--- src/rtl/nibble_frame_qualifier_pkg.sv ---
// Shared types and constants for the nibble frame qualifier: FSM encoding,
// qualifier bit positions and a helper that packs the individual check results.
package nibq_pkg;

   typedef enum logic [2:0] {
      IDLE    = 3'd0,
      DATA    = 3'd1,
      PARITY  = 3'd2,
      STOP    = 3'd3,
      PRESENT = 3'd4
   } nibq_state_e;

   localparam int QUAL_W  = 6;

   localparam int Q_OK    = 0;
   localparam int Q_NORST = 1;
   localparam int Q_NOGAP = 2;
   localparam int Q_PAR   = 3;
   localparam int Q_STOP  = 4;
   localparam int Q_NOOVR = 5;

   function automatic logic [QUAL_W-1:0] pack_qual(
      input logic ok,
      input logic norst,
      input logic nogap,
      input logic par,
      input logic stop,
      input logic noovr
   );
      logic [QUAL_W-1:0] q;
      q          = '0;
      q[Q_OK]    = ok;
      q[Q_NORST] = norst;
      q[Q_NOGAP] = nogap;
      q[Q_PAR]   = par;
      q[Q_STOP]  = stop;
      q[Q_NOOVR] = noovr;
      return q;
   endfunction

endpackage

--- src/rtl/nibble_frame_qualifier_if.sv ---
// Serial-in / word-out bundle of the nibble frame qualifier.
// The slave modport is the qualifier itself; the master side drives the serial bits and consumes words.
interface nibble_frame_qualifier_if
   import nibq_pkg::*;
#(
   parameter int DATA_W = 4
);

   logic                frame_start;
   logic                ser_valid;
   logic                ser_in;
   logic                ok_in;
   logic                out_ready;
   logic                out_valid;
   logic [0:DATA_W-1]   data_out;
   logic [QUAL_W-1:0]   qual_out;

   modport slave (
      input  frame_start,
      input  ser_valid,
      input  ser_in,
      input  ok_in,
      input  out_ready,
      output out_valid,
      output data_out,
      output qual_out
   );

   modport master (
      output frame_start,
      output ser_valid,
      output ser_in,
      output ok_in,
      output out_ready,
      input  out_valid,
      input  data_out,
      input  qual_out
   );

endinterface

--- src/rtl/nibble_frame_qualifier_gap_timer.sv ---
// Counts consecutive idle cycles inside a frame; pulses timeout on the idle cycle
// that exceeds MAX_GAP. The count saturates at MAX_GAP+1 and never wraps.
module gap_timer #(
   parameter int MAX_GAP = 7
) (
   input  logic clk,
   input  logic rst,
   input  logic clear,
   input  logic tick,
   output logic timeout
);

   localparam int            CW  = $clog2(MAX_GAP + 2);
   localparam logic [CW-1:0] SAT = CW'(MAX_GAP + 1);
   localparam logic [CW-1:0] LIM = CW'(MAX_GAP);

   logic [CW-1:0] count_q;
   logic [CW-1:0] count_d;

   always_comb begin
      count_d = count_q;
      if (clear) begin
         count_d = '0;
      end else if (tick && (count_q != SAT)) begin
         count_d = count_q + CW'(1);
      end
   end

   // count_q already holds MAX_GAP idles, so this tick is the one that overflows the budget
   assign timeout = tick && !clear && (count_q >= LIM);

   always_ff @(posedge clk or posedge rst) begin
      if (rst) begin
         count_q <= '0;
      end else begin
         count_q <= count_d;
      end
   end

endmodule

--- src/rtl/nibble_frame_qualifier.sv ---
// Assembles start/data/parity/stop serial frames into a nibble plus a 6-bit
// qualifier vector (1 = check passed) for the downstream error-substitution stage.
//
//   state   | meaning
//   --------+---------------------------------------------------------------
//   IDLE    | waiting for frame_start&ser_valid (that cycle carries bit 0)
//   DATA    | collecting data bits 1..DATA_W-1
//   PARITY  | waiting for the parity bit
//   STOP    | waiting for the stop bit
//   PRESENT | word on the outputs, held until out_valid&out_ready
module nibble_frame_qualifier
   import nibq_pkg::*;
#(
   parameter int DATA_W  = 4,
   parameter int MAX_GAP = 7
) (
   input  logic clk,
   input  logic rst,
   nibble_frame_qualifier_if.slave bus
);

   localparam int               CNT_W    = (DATA_W > 1) ? $clog2(DATA_W) : 1;
   localparam logic [CNT_W-1:0] LAST_BIT = CNT_W'(DATA_W - 1);

   nibq_state_e         state_q,     state_d;
   logic [CNT_W-1:0]    bit_cnt_q,   bit_cnt_d;
   logic [0:DATA_W-1]   data_q,      data_d;
   logic                par_acc_q,   par_acc_d;
   logic                par_bit_q,   par_bit_d;
   logic                ok_acc_q,    ok_acc_d;
   logic                restart_q,   restart_d;
   logic                ovr_q,       ovr_d;
   logic [QUAL_W-1:0]   qual_q,      qual_d;

   logic start_v;
   logic in_frame;
   logic present;
   logic handshake;
   logic load_first;
   logic gap_clear;
   logic gap_tick;
   logic gap_timeout;

   assign start_v   = bus.frame_start & bus.ser_valid;
   assign in_frame  = (state_q == DATA) || (state_q == PARITY) || (state_q == STOP);
   assign present   = (state_q == PRESENT);
   assign handshake = present & bus.out_ready;
   assign gap_clear = !in_frame || bus.ser_valid;
   assign gap_tick  = in_frame && !bus.ser_valid;

   gap_timer #(
      .MAX_GAP (MAX_GAP)
   ) u_gap_timer (
      .clk     (clk),
      .rst     (rst),
      .clear   (gap_clear),
      .tick    (gap_tick),
      .timeout (gap_timeout)
   );

   always_comb begin
      state_d    = state_q;
      bit_cnt_d  = bit_cnt_q;
      data_d     = data_q;
      par_acc_d  = par_acc_q;
      par_bit_d  = par_bit_q;
      ok_acc_d   = ok_acc_q;
      restart_d  = restart_q;
      ovr_d      = ovr_q;
      qual_d     = qual_q;
      load_first = 1'b0;

      case (state_q)
         IDLE: begin
            if (start_v) begin
               load_first = 1'b1;
               restart_d  = 1'b0;
            end
         end

         DATA, PARITY, STOP: begin
            if (start_v) begin
               load_first = 1'b1;
               restart_d  = 1'b1;
            end else if (bus.ser_valid) begin
               ok_acc_d = ok_acc_q & bus.ok_in;
               case (state_q)
                  DATA: begin
                     data_d[bit_cnt_q] = bus.ser_in;
                     par_acc_d         = par_acc_q ^ bus.ser_in;
                     if (bit_cnt_q == LAST_BIT) begin
                        state_d = PARITY;
                     end else begin
                        bit_cnt_d = bit_cnt_q + CNT_W'(1);
                     end
                  end
                  PARITY: begin
                     par_bit_d = bus.ser_in;
                     state_d   = STOP;
                  end
                  default: begin
                     qual_d  = pack_qual(ok_acc_q & bus.ok_in, !restart_q, 1'b1,
                                         par_bit_q == par_acc_q, bus.ser_in, !ovr_q);
                     state_d = PRESENT;
                  end
               endcase
            end else if (gap_timeout) begin
               // bits never received stay 0 from the frame-entry clear
               qual_d  = pack_qual(ok_acc_q, !restart_q, 1'b0, 1'b0, 1'b0, !ovr_q);
               state_d = PRESENT;
            end
         end

         PRESENT: begin
            if (handshake) begin
               // only the word that reported the overrun retires the sticky flag
               if (!qual_q[Q_NOOVR]) begin
                  ovr_d = 1'b0;
               end
               if (start_v) begin
                  load_first = 1'b1;
                  restart_d  = 1'b0;
               end else begin
                  state_d = IDLE;
               end
            end else if (start_v) begin
               ovr_d = 1'b1;
            end
         end

         default: begin
            state_d = IDLE;
         end
      endcase

      if (load_first) begin
         state_d   = DATA;
         bit_cnt_d = CNT_W'(1);
         data_d    = '0;
         data_d[0] = bus.ser_in;
         par_acc_d = bus.ser_in;
         par_bit_d = 1'b0;
         ok_acc_d  = bus.ok_in;
      end
   end

   always_ff @(posedge clk or posedge rst) begin
      if (rst) begin
         state_q   <= IDLE;
         bit_cnt_q <= '0;
         data_q    <= '0;
         par_acc_q <= 1'b0;
         par_bit_q <= 1'b0;
         ok_acc_q  <= 1'b0;
         restart_q <= 1'b0;
         ovr_q     <= 1'b0;
         qual_q    <= '0;
      end else begin
         state_q   <= state_d;
         bit_cnt_q <= bit_cnt_d;
         data_q    <= data_d;
         par_acc_q <= par_acc_d;
         par_bit_q <= par_bit_d;
         ok_acc_q  <= ok_acc_d;
         restart_q <= restart_d;
         ovr_q     <= ovr_d;
         qual_q    <= qual_d;
      end
   end

   always_comb begin
      bus.out_valid = present;
      bus.data_out  = present ? data_q : '0;
      bus.qual_out  = present ? qual_q : '0;
   end

endmodule
--- src/flat_wrapper.sv ---
// flat-port wrapper written by rule: the top's interface ports become plain ports
module nibble_frame_qualifier_flat import nibq_pkg::*;
#(
   parameter int DATA_W  = 4,
   parameter int MAX_GAP = 7
)
  (clk, rst, bus_frame_start, bus_ser_valid, bus_ser_in, bus_ok_in, bus_out_ready, bus_out_valid, bus_data_out, bus_qual_out);
  nibble_frame_qualifier_if #(.DATA_W(DATA_W)) bus_i ();
  input  logic clk;
  input  logic rst;
  input wire logic [$bits(bus_i.frame_start)-1:0] bus_frame_start;
  input wire logic [$bits(bus_i.ser_valid)-1:0] bus_ser_valid;
  input wire logic [$bits(bus_i.ser_in)-1:0] bus_ser_in;
  input wire logic [$bits(bus_i.ok_in)-1:0] bus_ok_in;
  input wire logic [$bits(bus_i.out_ready)-1:0] bus_out_ready;
  output wire logic [$bits(bus_i.out_valid)-1:0] bus_out_valid;
  output wire logic [$bits(bus_i.data_out)-1:0] bus_data_out;
  output wire logic [$bits(bus_i.qual_out)-1:0] bus_qual_out;
  assign bus_i.frame_start = bus_frame_start;
  assign bus_i.ser_valid = bus_ser_valid;
  assign bus_i.ser_in = bus_ser_in;
  assign bus_i.ok_in = bus_ok_in;
  assign bus_i.out_ready = bus_out_ready;
  assign bus_out_valid = bus_i.out_valid;
  assign bus_data_out = bus_i.data_out;
  assign bus_qual_out = bus_i.qual_out;
  nibble_frame_qualifier #(.DATA_W(DATA_W), .MAX_GAP(MAX_GAP)) u_core (.clk(clk), .rst(rst), .bus(bus_i));
endmodule
--- config.mk ---
export PLATFORM = asap7
export DESIGN_NAME = nibble_frame_qualifier_flat
export DESIGN_NICKNAME = d
export VERILOG_FILES = /design/src/rtl/nibble_frame_qualifier_pkg.sv /design/src/rtl/nibble_frame_qualifier_if.sv /design/src/rtl/nibble_frame_qualifier_gap_timer.sv /design/src/rtl/nibble_frame_qualifier.sv /design/src/flat_wrapper.sv
export SDC_FILE = /design/constraint.sdc
export NUM_CORES = 1
export LEC_CHECK = 0
export BUFFER_PORTS_ARGS = -buffer_cell BUFx4_ASAP7_75t_R
export CAP_MARGIN = 10
export CORE_UTILIZATION = 60
export CORNER = BC
export CTS_CLUSTER_DIAMETER = 50
export DETAILED_ROUTE_END_ITERATION = 8
export PLACE_DENSITY = 0.87
export SETUP_SLACK_MARGIN = 40.0
export SYNTH_ARGS = -nofsm -noshare
export SYNTH_HDL_FRONTEND = slang
export SYNTH_SLANG_ARGS = --single-unit
--- constraint.sdc ---
# times in ps, capacitances in fF
create_clock -name clk -period 240 [get_ports clk]
set_input_delay 48 -clock clk [delete_from_list [all_inputs] [get_ports clk]]
set_output_delay 48 -clock clk [all_outputs]
set_load 2 [all_outputs]
Word level (Yosys, flattened, before mapping)

Cells that the tools add are included.
Widths: inputs -> output; s select.

Flip-flop bits (word level): 24
Input bits: 7
Output and inout bits: 11
Word-level logic and storage cells: 126

Add/subtract/negate cells: 2
Order comparisons: 3
Equality and inequality tests: 19
Mux-type cells: 53
Bitwise logic cells: 6
Reduce and logical (&&, ||, !) cells: 33

Operator list:

| kind                | count |
|---|---|
| $mux 4              | 8 |
| $mux 6              | 4 |
| $mux 1              | 22 |
| $mux 3              | 7 |
| $reduce_bool 2->1   | 7 |
| $mux 2              | 6 |
| $reduce_and 4->1    | 3 |
| $ne 3x3->1 const B  | 3 |
| $pmux 3 s3          | 1 |
| $reduce_and 3->1    | 3 |
| $ne 2x2->1 const B  | 4 |
| $eq 3x2->1 const B  | 2 |
| $ne 2x1->1 const B  | 3 |
| $pmux 3 s2          | 1 |
| $reduce_and 6->1    | 1 |
| $logic_and 1x1->1   | 5 |
| $logic_not 1->1     | 5 |
| $ne 5x4->1 const B  | 1 |
| $reduce_and 5->1    | 1 |
| $add 4x1->4 const B | 1 |
| $bwmux 4            | 1 |
| $ge 4x3->1 const B  | 1 |
| $ne 4x2->1 const B  | 1 |
| $ne 4x4->1 const B  | 1 |
| 20 further kinds    | 24 |

Logic depth before layout (Yosys ltp)

Gate-level depths: netlist of run 1.

Word-level depth: 13
Mapped depth: 6

By module

From an unflattened synthesis of run 1, not the netlist that was laid out.

Cells, all modules: 146
Area, all modules: 21.287 µm²

Modules (own cells, without submodules):

| module                 | times used | cells each | area an instance (µm²) | sequential area each (µm²) |
|---|---|---|---|---|
| nibble_frame_qualifier | 1          | 122        | 17.860                 | 7.582 |
| gap_timer              | 1          | 24         | 3.426                  | 1.516 |

Least setup slack after synthesis of run 1

Ideal clock, no wire load.

Path type: register to output
Start point: register u_core.state_q[0]
End point: output bus_qual_out[1]
Arrival: 135.4 ps
Required time: 192.0 ps
Setup slack: 56.6 ps
Stages on the path, launching flop included: 6
Path buffers: 1
Path through: DFFASRHQNx1 -> NAND2x1 -> OR2x2 -> BUFx3 -> INVx2 -> AND2x2

Longest elaborated chain between the ends: 2

Ends and longest elaborated chain:

| item                   | RTL line                      | RTL |
|---|---|---|
| from (decl)            | nibble_frame_qualifier.sv:25  | `nibq_state_e state_q, state_d;` |
| from (signal assigned) | nibble_frame_qualifier.sv:159 | `state_q <= state_d;` |
| $eq 3x3->1             | nibble_frame_qualifier.sv:46  | `assign present = (state_q == PRESENT);` |
| via bus_out_valid      | flat_wrapper.sv:16            | `output wire logic [$bits(bus_i.out_valid)-1:0] bus_out_valid;` |
| $mux 6                 | nibble_frame_qualifier.sv:174 | `bus.qual_out = present ? qual_q : '0;` |
| to (decl)              | flat_wrapper.sv:18            | `output wire logic [$bits(bus_i.qual_out)-1:0] bus_qual_out;` |

The timed path passes the listed nets, and every way through them passes these cells.

Worst setup path after layout of run 1

Start point: register u_core.state_q[0]
End point: output bus_data_out[0]

Longest elaborated chain between the ends: 2

Ends and longest elaborated chain:

| item       | RTL line                      | RTL |
|---|---|---|
| $eq 3x3->1 | nibble_frame_qualifier.sv:46  |  |
| $mux 4     | nibble_frame_qualifier.sv:173 | `bus.data_out = present ? data_q : '0;` |
| to (decl)  | flat_wrapper.sv:17            | `output wire logic [$bits(bus_i.data_out)-1:0] bus_data_out;` |

No other way between the ends.

==> flow_summary.toml, run 1 <==
[worst_setup_path]
reg2reg_slack_ps = 61
cp-end-kind = "primary output"
crit_required_ps = 192
worstPathMaxFanout = 6
cp_slowest_stage_delay_ps = 49
crit_start = "u_core.state_q[0]$_DFFE_PP0P_"
critPathKind = "reg -> out"
rr_worst_depth = 5
critical-path-slowest-cell = "DFFASRHQNx1"
cp-start-kind = "register"
path_cells = "NAND2x1, OR2x6, BUFx12f, NOR2x1, BUFx4f"
worstReg2RegStart = "u_core.state_q[2]$_DFFE_PP0P_"
arrival_ps = 168
r2r-end = "u_core.qual_q[1]$_DFFE_PP0P_"

[final_layout]
synthToLayoutAreaGrowth_pct = 25.95
final_cell_count_no_fill = 225
antenna_cells = 0
finalInstanceArea_um2 = 25.27
n_fill_cell = 138
final_util_pct = 77.85
final_nets = 191
layout-drive-gt1-share_pct = 33.88

[global_route]
grt_max_degree = 25
grt-ovfl-total = 0
grt_pass1_wl_um = 616
grt_pass1_vias = 1369
grt_use_total_pct = 7.861

[power]
clkPwrFrac_pct = 24.3
p_sw_uw = 113.8
intPower_uw = 218.9
pwr-share-comb_pct = 30.3
power.total_uw = 332.7
power_density_nw_per_um2 = 13170
pwr-share-seq_pct = 45.3
swShare_pct = 34.20
leakagePower_nw = 13.39
ir_drop_mv = 7.844

[place]
dp_worst_setup_slack_ps = 46.52
placed_cells = 215
place_congestion = 0.4694
hpwl_um = 267.4
portBuffers = 17
place_area_um2 = 23.62

[hold_path]
hold_end = "u_core.ovr_q$_DFFE_PP0P_"
hold_start = "bus_out_ready"
min-delay-path-class = "in -> reg"
whs_path_depth = 2

[clock_network]
clk_latency_ps = 37
cts_tree = "built"
clkTransAtPathRegs_ps = 30
cts_buffer_depth = 2
numCtsBuffers = 3
htreeDepth = 1
cts.sink_count = 24
cts_root_buf = "BUFx2"

[timing]
finalSetupViolations = 0
setup_tns_ps = 0
skew_ps = 3.821
slew_viol_final = 0
final_hold_viol_count = 0
max_slew_margin_pct = 53.02
rsz0062_at_grt = "true"
fin_ws_ps = 24.20
worst_pin_slew_ps = 150.3
fin_crit_ps = 215.8
fmax_mhz = 4634
fin_crit_sh_pct = 89.92
whs_ps = 22.62

[floorplanning]
die-area_um2 = 60.56
core_um2 = 32.46
initial_utilization_pct = 61.81
die_h_um = 7.782
num_rows = 21
io_pins = 18
die_w_um = 7.782

[synth]
syn_area_um2 = 20.06
netlist-cell-type-count = 32
synth-xor-area-share_pct = 3.198
synth-simple-area-share_pct = 24.71
syn_inst = 136
synthAdderAreaFrac_pct = 0
synth_async_sr_flop_share_pct = 100.0
synth_comb_area_leader = "simple AND/OR/NAND/NOR gates"
yosysSeqAreaShare_pct = 45.35
synth_seq_cells = 24
postSynthAreaPerCell_um2 = 0.1475
synthFlopType = "DFFASRHQNx1"
synth-compound-area-share_pct = 19.33
synth_warnings = 1

[routing]
drc = 0
drt-total-wl_um = 365
via_per_inst = 6.476
first_iter_violations = 35
antenna_left = 0
vias = 1457
wire_per_inst_um = 1.622
drt_first_pass_iters = 2

[run]
maxCapViolations = 0

[run_status]
outcome = "completed"
-- critical path: cells and delay by family, from the launching register on --
| family | cells | cell delay (ps) |
|---|---|---|
| flip-flops | 1 | 49 |
| AND/OR/NAND/NOR | 3 | 50 |
| buffers and inverters | 2 | 30 |
-- cells in the mapped netlist, types with 4 or more instances --
| library cell | count | area (um2) |
|---|---|---|
| OA21x2 | 6 | 0.6124 |
| OR3x1 | 4 | 0.3499 |
| AO21x1 | 6 | 0.5249 |
| XOR2x2 | 4 | 0.6415 |
| NOR2x1 | 10 | 0.8748 |
| OAI21x1 | 4 | 0.4666 |
| DFFASRHQNx1 | 24 | 9.098 |
| OR4x1 | 6 | 0.6124 |
| OA211x2 | 5 | 0.5832 |
| AND2x2 | 8 | 0.6998 |
| NAND2x1 | 9 | 0.7873 |
| INVx1 | 15 | 0.6561 |
-- power groups by stage --
stage          logic [mW]  clock network (mW)  registers [mW]
2_1_floorplan      0.0775                   0           0.150
3_3_place_gp       0.0861                   0           0.153
3_5_place_dp       0.0877                   0           0.154
4_1_cts            0.0959              0.0817           0.150
5_1_grt             0.105              0.0861           0.152
6_report            0.101              0.0810           0.151
-- cell families after synthesis --
| family | Yosys count |
|---|---|
| simple gates | 51 |
| compound gates | 33 |
| flops | 24 |
| buf+inv | 23 |
| xor+xnor | 4 |
| other cells | 1 |
-- placed cells by master (no fill, tap or decap), types with 5 or more instances in the layout --
cell,count
BUFx4,6
NAND2x1,9
OR4x1,6
OA21x2,6
BUFx3,7
TIEHIx1,24
AO21x1,6
AND2x2,6
BUFx4f,8
OA211x2,5
INVx1,15
DFFASRHQNx1,24
NOR2x1,10
-- sequential cells by signal (all words and copies together) (netlist names) --
name / count
u_core.par_bit_q: 1
u_core.restart_q: 1
u_core.state_q: 3
u_core.ovr_q: 1
u_core.qual_q: 6
u_core.bit_cnt_q: 2
u_core.par_acc_q: 1
u_core.data_q: 4
u_core.ok_acc_q: 1
u_core.u_gap_timer.count_q: 4
-- worst max-delay path by stage --
stage	endpoint	depth (start not counted)
detailed placement	bus_qual_out[5]	5
CTS	bus_data_out[0]	5
floorplan	bus_qual_out[1]	5
finish	bus_data_out[0]	5
global placement	bus_qual_out[5]	5
global route	bus_data_out[0]	5
-- per-layer routing --
layer,global-route usage (%),up-vias,share of wire [%],wire (um)
M7,0,-,0,0
M6,0,0,0,0
M5,2.035,0,2.7,10
M4,1.471,16,9.0,33
M3,17.46,105,55,202
M2,17.27,798,32,118
M1,-,538,-,-
-- repair_timing --
action / in CTS / in global routing
setup buffers: 4 / 2
pin swaps: 2 / 1
resized for setup: 17 / 5
setup endpoints to repair: 11 / 11
hold buffers: 0 / 0
-- cell type report --
type                       count  area [um2]  area share, %
multi-input combinational     88       9.681          38.32
sequential                    24       9.098          36.01
timing repair buffer          26       3.003          11.89
tap                           42       1.225          4.847
tie                           24       1.050          4.155
inverter                      17      0.8165          3.231
clock buffer                   4      0.3937          1.558
Power figures use the tool's default switching activity.
==> run 2, diff against run 1 <==
--- a/config.mk
+++ b/config.mk
@@ -12,6 +12,7 @@
 export CTS_CLUSTER_DIAMETER = 50
 export DETAILED_ROUTE_END_ITERATION = 8
 export PLACE_DENSITY = 0.87
+export RECOVER_POWER = 100
 export SETUP_SLACK_MARGIN = 40.0
 export SYNTH_ARGS = -nofsm -noshare
 export SYNTH_HDL_FRONTEND = slang
==> flow_summary.toml, run 2 (synthesized netlist as in run 1, its figures left out) <==
[run_status]
outcome = "completed"

[final_layout]
n_fill_cell = 150
regMostFlops = "u_core.qual_q"
synthToLayoutAreaGrowth_pct = 23.47
seq_area_um2 = 9.098
mostFrequentLayoutCells = "DFFASRHQNx1 (24), TIEHIx1 (24), INVx1 (15)"
antenna_cells = 0
multi_input_area_um2 = 9.287
largest_reg_flops = 6
finalInstanceArea_um2 = 24.77
final_nets = 191
layout-drive-gt1-share_pct = 32.79
reg.largest.list = "u_core.qual_q (6), u_core.data_q (4), u_core.u_gap_timer.count_q (4)"

[routing]
via_per_inst = 6.489
route.m4.wl_um = 38
first_iter_violations = 18
drt-m2-wl_um = 117
wire_per_inst_um = 1.618
vias = 1460
drt_first_pass_iters = 2
drc = 0
antenna_left = 0
wl_m3_um = 197
drt-total-wl_um = 364

[clock_network]
clk_latency_ps = 36
postCtsHoldBufs = 0
clkTransAtPathRegs_ps = 30
cts_tree = "built"
cts.sink_count = 24
htreeDepth = 1
cts_root_buf = "BUFx2"
cts_buffer_depth = 2
numCtsBuffers = 3

[power]
intPower_uw = 216.1
p_sw_uw = 111.1
leakagePower_nw = 12.65
pwr-share-seq_pct = 46.0
ir_drop_mv = 7.529
power_density_nw_per_um2 = 13210
pwr-share-comb_pct = 29.3
swShare_pct = 33.95
clkPwrFrac_pct = 24.7

[floorplanning]
initial_utilization_pct = 61.81
die_w_um = 7.782
num_rows = 21
die-area_um2 = 60.56
die_h_um = 7.782
io_pins = 18
core_um2 = 32.46

[global_route]
grt_pass1_wl_um = 616
grt-ovfl-total = 0
grt_pass1_vias = 1369
grt_max_degree = 25
grt_use_total_pct = 7.861

[timing]
max_slew_margin_pct = 53.56
rsz0062_at_grt = "true"
finalSetupViolations = 0
fmax_mhz = 4453
final_hold_viol_count = 0
setup_tns_ps = 0
worst_pin_slew_ps = 148.6
fin_crit_sh_pct = 93.57
skew_ps = 3.797
fin_crit_ps = 224.6
slew_viol_final = 0

[place]
hpwl_um = 267.4
place_congestion = 0.4694
portBuffers = 17
place_area_um2 = 23.62

[worst_setup_path]
crit_start = "u_core.state_q[0]$_DFFE_PP0P_"
arrival_ps = 177
crit_required_ps = 192
reg2reg_slack_ps = 52
cp-end-kind = "primary output"
worstReg2RegStart = "u_core.state_q[2]$_DFFE_PP0P_"
critPathKind = "reg -> out"
worstPathMaxFanout = 6
cp-start-kind = "register"

[run]
maxCapViolations = 0

[hold_path]
min-delay-path-class = "in -> reg"
hold_start = "bus_out_ready"
[run 2: changes by cell type in the layout (fill, tap and decap cells not counted), moves of 2 or more]
cell and change:
BUFx3 -4, AND2x2 +2, BUFx2 +4, AND2x4 -2, BUFx4f -3, BUFx4 +3
[run 2: cell type report]
type / instances / area share [%]
clock buffers: 4 / 1.589
multi-input cells: 88 / 37.49
well taps: 42 / 4.944
tie cells: 24 / 4.238
flip-flops and latches: 24 / 36.73
repair buffers: 26 / 11.71
inverters: 17 / 3.296
[run 2: what timing repair did]
action                     CTS  global route
setup endpoints to repair   11            11
gates resized for setup     17             5
pin swaps                    2             1
setup buffers                4             2
[run 2: routing by layer]
layer / GRT usage, % / part of all wire (%) / vias up
M1: - / - / 539
M2: 17.27 / 32 / 787
M3: 17.46 / 54 / 118
M4: 1.471 / 10 / 16
M5: 2.035 / 3.0 / 0
M6: 0 / 0 / 0
M7: 0 / 0 / -
[run 2: final timing paths]
path | to | cells after the start
setup / recovery | bus_data_out[2] | 5
hold / removal | u_core.ovr_q$_DFFE_PP0P_ | 2
setup reg to reg | u_core.qual_q[1]$_DFFE_PP0P_ | 5
hold reg to reg | u_core.ok_acc_q$_DFFE_PP0P_ | 1
max in group asynchronous | u_core.state_q[1]$_DFFE_PP0P_ | 2
min in group asynchronous | u_core.qual_q[5]$_DFFE_PP0P_ | 2
[run 2: power by group through the flow]
stage               logic, mW  registers [mW]  clock network [mW]
floorplan              0.0775           0.150                   0
global placement       0.0861           0.153                   0
detailed placement     0.0877           0.154                   0
CTS                    0.0959           0.150              0.0817
global route           0.0998           0.152              0.0861
finish                 0.0959           0.151              0.0807
[run 2: worst max-delay path: stages (launching register included)]
cell and delay (ps):
DFFASRHQNx1 48, NAND2x1 17, OR2x2 27, BUFx12f 17
NOR2x1 7, BUFx4 20
[run 2: per-stage QoR]
step / worst slack [ps] / utilization, % / cells / power, mW / hold WS (ps)
final: 15.44 / 76.33 / 225 / 0.3272 / 22.69
after global routing: 10.07 / 76.33 / 225 / 0.3377 / 20.48
after CTS: 24.30 / 76.73 / 223 / 0.3281 / 22.14
after detailed placement: 46.52 / 72.78 / 215 / 0.2416 / 38.86
after global placement: 50.33 / 72.78 / 215 / 0.2394 / 38.37
after floorplan: 56.64 / - / 159 / 0.2271 / 37.19
==> run 3, diff against run 2 <==
--- a/config.mk
+++ b/config.mk
@@ -5,6 +5,7 @@
 export SDC_FILE = /design/constraint.sdc
 export NUM_CORES = 1
 export LEC_CHECK = 0
+export ABC_AREA = 1
 export BUFFER_PORTS_ARGS = -buffer_cell BUFx4_ASAP7_75t_R
 export CAP_MARGIN = 10
 export CORE_UTILIZATION = 60
==> flow_summary.toml, run 3 <==
[power]
ir_drop_mv = 7.254
power_density_nw_per_um2 = 28550
leakagePower_nw = 13.36

[worst_setup_path]
arrival_ps = 241
worstReg2RegStart = "u_core.state_q[1]$_DFFE_PP0P_"
cp_slowest_stage_delay_ps = 49
critPathKind = "reg -> reg"
rr_worst_depth = 8
worstPathMaxFanout = 6
reg2reg_slack_ps = 22
crit_family = "simple AND/OR/NAND/NOR gates"
crit_buf_inv = 2
cp-start-kind = "register"
critical_path_depth = 8
cp-end-kind = "register"
cp-endpoint = "u_core.qual_q[4]$_DFFE_PP0P_"
cp_common_cell = "NAND2x1"
path_cells = "NAND2x1, BUFx2, NAND2x1, NOR2x2, INVx4, NOR2x1, AND2x4, OAI21x1"
r2r-end = "u_core.qual_q[4]$_DFFE_PP0P_"
critical-path-slowest-cell = "DFFASRHQNx1"
crit_required_ps = 263
crit_start = "u_core.state_q[1]$_DFFE_PP0P_"

[clock_network]
clkTransAtPathRegs_ps = 28
clk_latency_ps = 36
cts.sink_count = 24
cts_tree = "built"
numCtsBuffers = 3
htreeDepth = 1
cts_buffer_depth = 2
postCtsHoldBufs = 0
cts_root_buf = "BUFx2"

[timing]
setup_tns_ps = 0
skew_ps = 2.955
final_hold_viol_count = 0
max_slew_margin_pct = 53.34
slew_viol_final = 0
finalSetupViolations = 0
fin_crit_sh_pct = 90.65
fmax_mhz = 4597
rsz0062_at_grt = "true"
fin_crit_ps = 217.6
whs_ps = 32.93
worst_pin_slew_ps = 149.3

[floorplanning]
num_rows = 21
die_w_um = 8.013
die_h_um = 8.013
core_um2 = 33.68
die-area_um2 = 64.21
io_pins = 18
initial_utilization_pct = 64.42

[synth]
syn_inst = 160
yosysSeqAreaShare_pct = 41.94
netlist-cell-type-count = 28
synthFlopType = "DFFASRHQNx1"
yosys.area.top_type = "DFFASRHQNx1"
synth_commonest_cells = "INVx1 (30), DFFASRHQNx1 (24), OAI21x1 (15), AND2x2 (13)"
synth_seq_cells = 24
yosys-top-cells-area = "DFFASRHQNx1 (42%), OAI21x1 (8.1%), INVx1 (6.0%), AND2x2 (5.2%), NAND2x1 (3.6%)"
synth_warnings = 1
synth_async_sr_flop_share_pct = 100.0
synth_most_common_cell = "INVx1"
postSynthAreaPerCell_um2 = 0.1356
yosys.area.top_type_share_pct = 41.94
syn_area_um2 = 21.70

[routing]
wire_per_inst_um = 1.469
first_iter_violations = 14
antenna_left = 0
via_per_inst = 5.945
drt-total-wl_um = 373
drc = 0
drt_first_pass_iters = 2
vias = 1510

[run_status]
outcome = "completed"

[final_layout]
finalInstanceArea_um2 = 26.27
antenna_cells = 0
reg.largest.list = "u_core.qual_q (6), u_core.data_q (4), u_core.u_gap_timer.count_q (4)"
largest_reg_flops = 6
regMostFlops = "u_core.qual_q"
synthToLayoutAreaGrowth_pct = 21.10
layout-drive-gt1-share_pct = 31.60
layout_commonest_cell = "INVx1"
final_nets = 221
mostFrequentLayoutCells = "INVx1 (29), DFFASRHQNx1 (24), TIEHIx1 (24)"

[global_route]
grt_pass1_wl_um = 631
grt-ovfl-total = 0
grt_max_degree = 25
grt_use_total_pct = 7.451
grt_pass1_vias = 1402

[place]
place_area_um2 = 25.44
place_congestion = 0.4862
portBuffers = 17
hpwl_um = 282.1

[run]
maxCapViolations = 0

[hold_path]
min-delay-path-class = "in -> reg"
[run 3: changes by cell type in the layout (fill, tap and decap cells not counted), sizes merged, moves of 4 or more]
cell and delta:
INV +19, OA211 -4, OAI21 +11, NAND2 +4, AND2 +8, AND3 +4, OR3 -4, NOR2 +4
OA21 -4, OR4 -4
[run 3: stage by stage]
stage / utilization (%) / power (mW) / instances / worst slack [ps]
2_1_floorplan: - / 0.6032 / 183 / 53.91
5_1_grt: 78.01 / 0.7765 / 254 / 16.66
4_1_cts: 80.43 / 0.7714 / 252 / 35.01
3_5_place_dp: 75.54 / 0.6529 / 240 / 41.02
6_report: 78.01 / 0.7500 / 254 / 22.45
3_3_place_gp: 75.54 / 0.6446 / 240 / 44.94
[run 3: worst min path at each step]
stage               slack [ps]                          from                      endpoint  cells past startpoint
floorplan                   37  u_core.qual_q[3]$_DFFE_PP0P_  u_core.qual_q[3]$_DFFE_PP0P_                      1
global placement            38  u_core.qual_q[3]$_DFFE_PP0P_  u_core.qual_q[3]$_DFFE_PP0P_                      1
detailed placement          38  u_core.qual_q[0]$_DFFE_PP0P_  u_core.qual_q[0]$_DFFE_PP0P_                      1
CTS                         32                     bus_ok_in   u_core.ok_acc_q$_DFFE_PP0P_                      3
global route                31                     bus_ok_in   u_core.ok_acc_q$_DFFE_PP0P_                      3
finish                      33                     bus_ok_in   u_core.ok_acc_q$_DFFE_PP0P_                      3
[run 3: metal layers]
metal | vias to the layer above | track usage, % | wire length, um
M6 | 0 | 0 | 0
M4 | 13 | 1.446 | 31
M2 | 827 | 16.84 | 143
M5 | 0 | 2.502 | 10
M7 | - | 0 | 0
M3 | 91 | 15.55 | 188
M1 | 579 | - | -
[run 3: cells by family after synthesis]
kind of cell    Yosys count  synth area share [%]
other cells               1                0.2016
buf+inv                  38                 9.005
xor+xnor                  3                 2.218
flops                    24                 41.94
simple gates             59                 28.29
compound gates           35                 18.35
[run 3: layout make-up]
cell class              instances  area (um2)
multi-input cells              98       10.56
flip-flops and latches         24       9.098
fillers                       172       7.407
repair buffers                 27       2.377
inverters                      36       1.750
well taps                      42       1.225
tie cells                      24       1.050
clock buffers                   3      0.2187
[run 3: power breakdown]
part | internal (mW) | switching [mW]
Clock | 0.0172 | 0.0438
Combinational | 0.180 | 0.246
Sequential | 0.214 | 0.0497
[run 3: worst min-delay path, delay by kind of cell]
family | cells | cell delay (ps)
compound gates | 1 | 9
buf+inv | 2 | 26
[run 3: repair_timing]
action                                  CTS  global route
pin swaps                                13             5
cloned                                    1             0
endpoints found under the setup margin   12            15
gates resized for setup                  22             3
setup buffers                             8             2
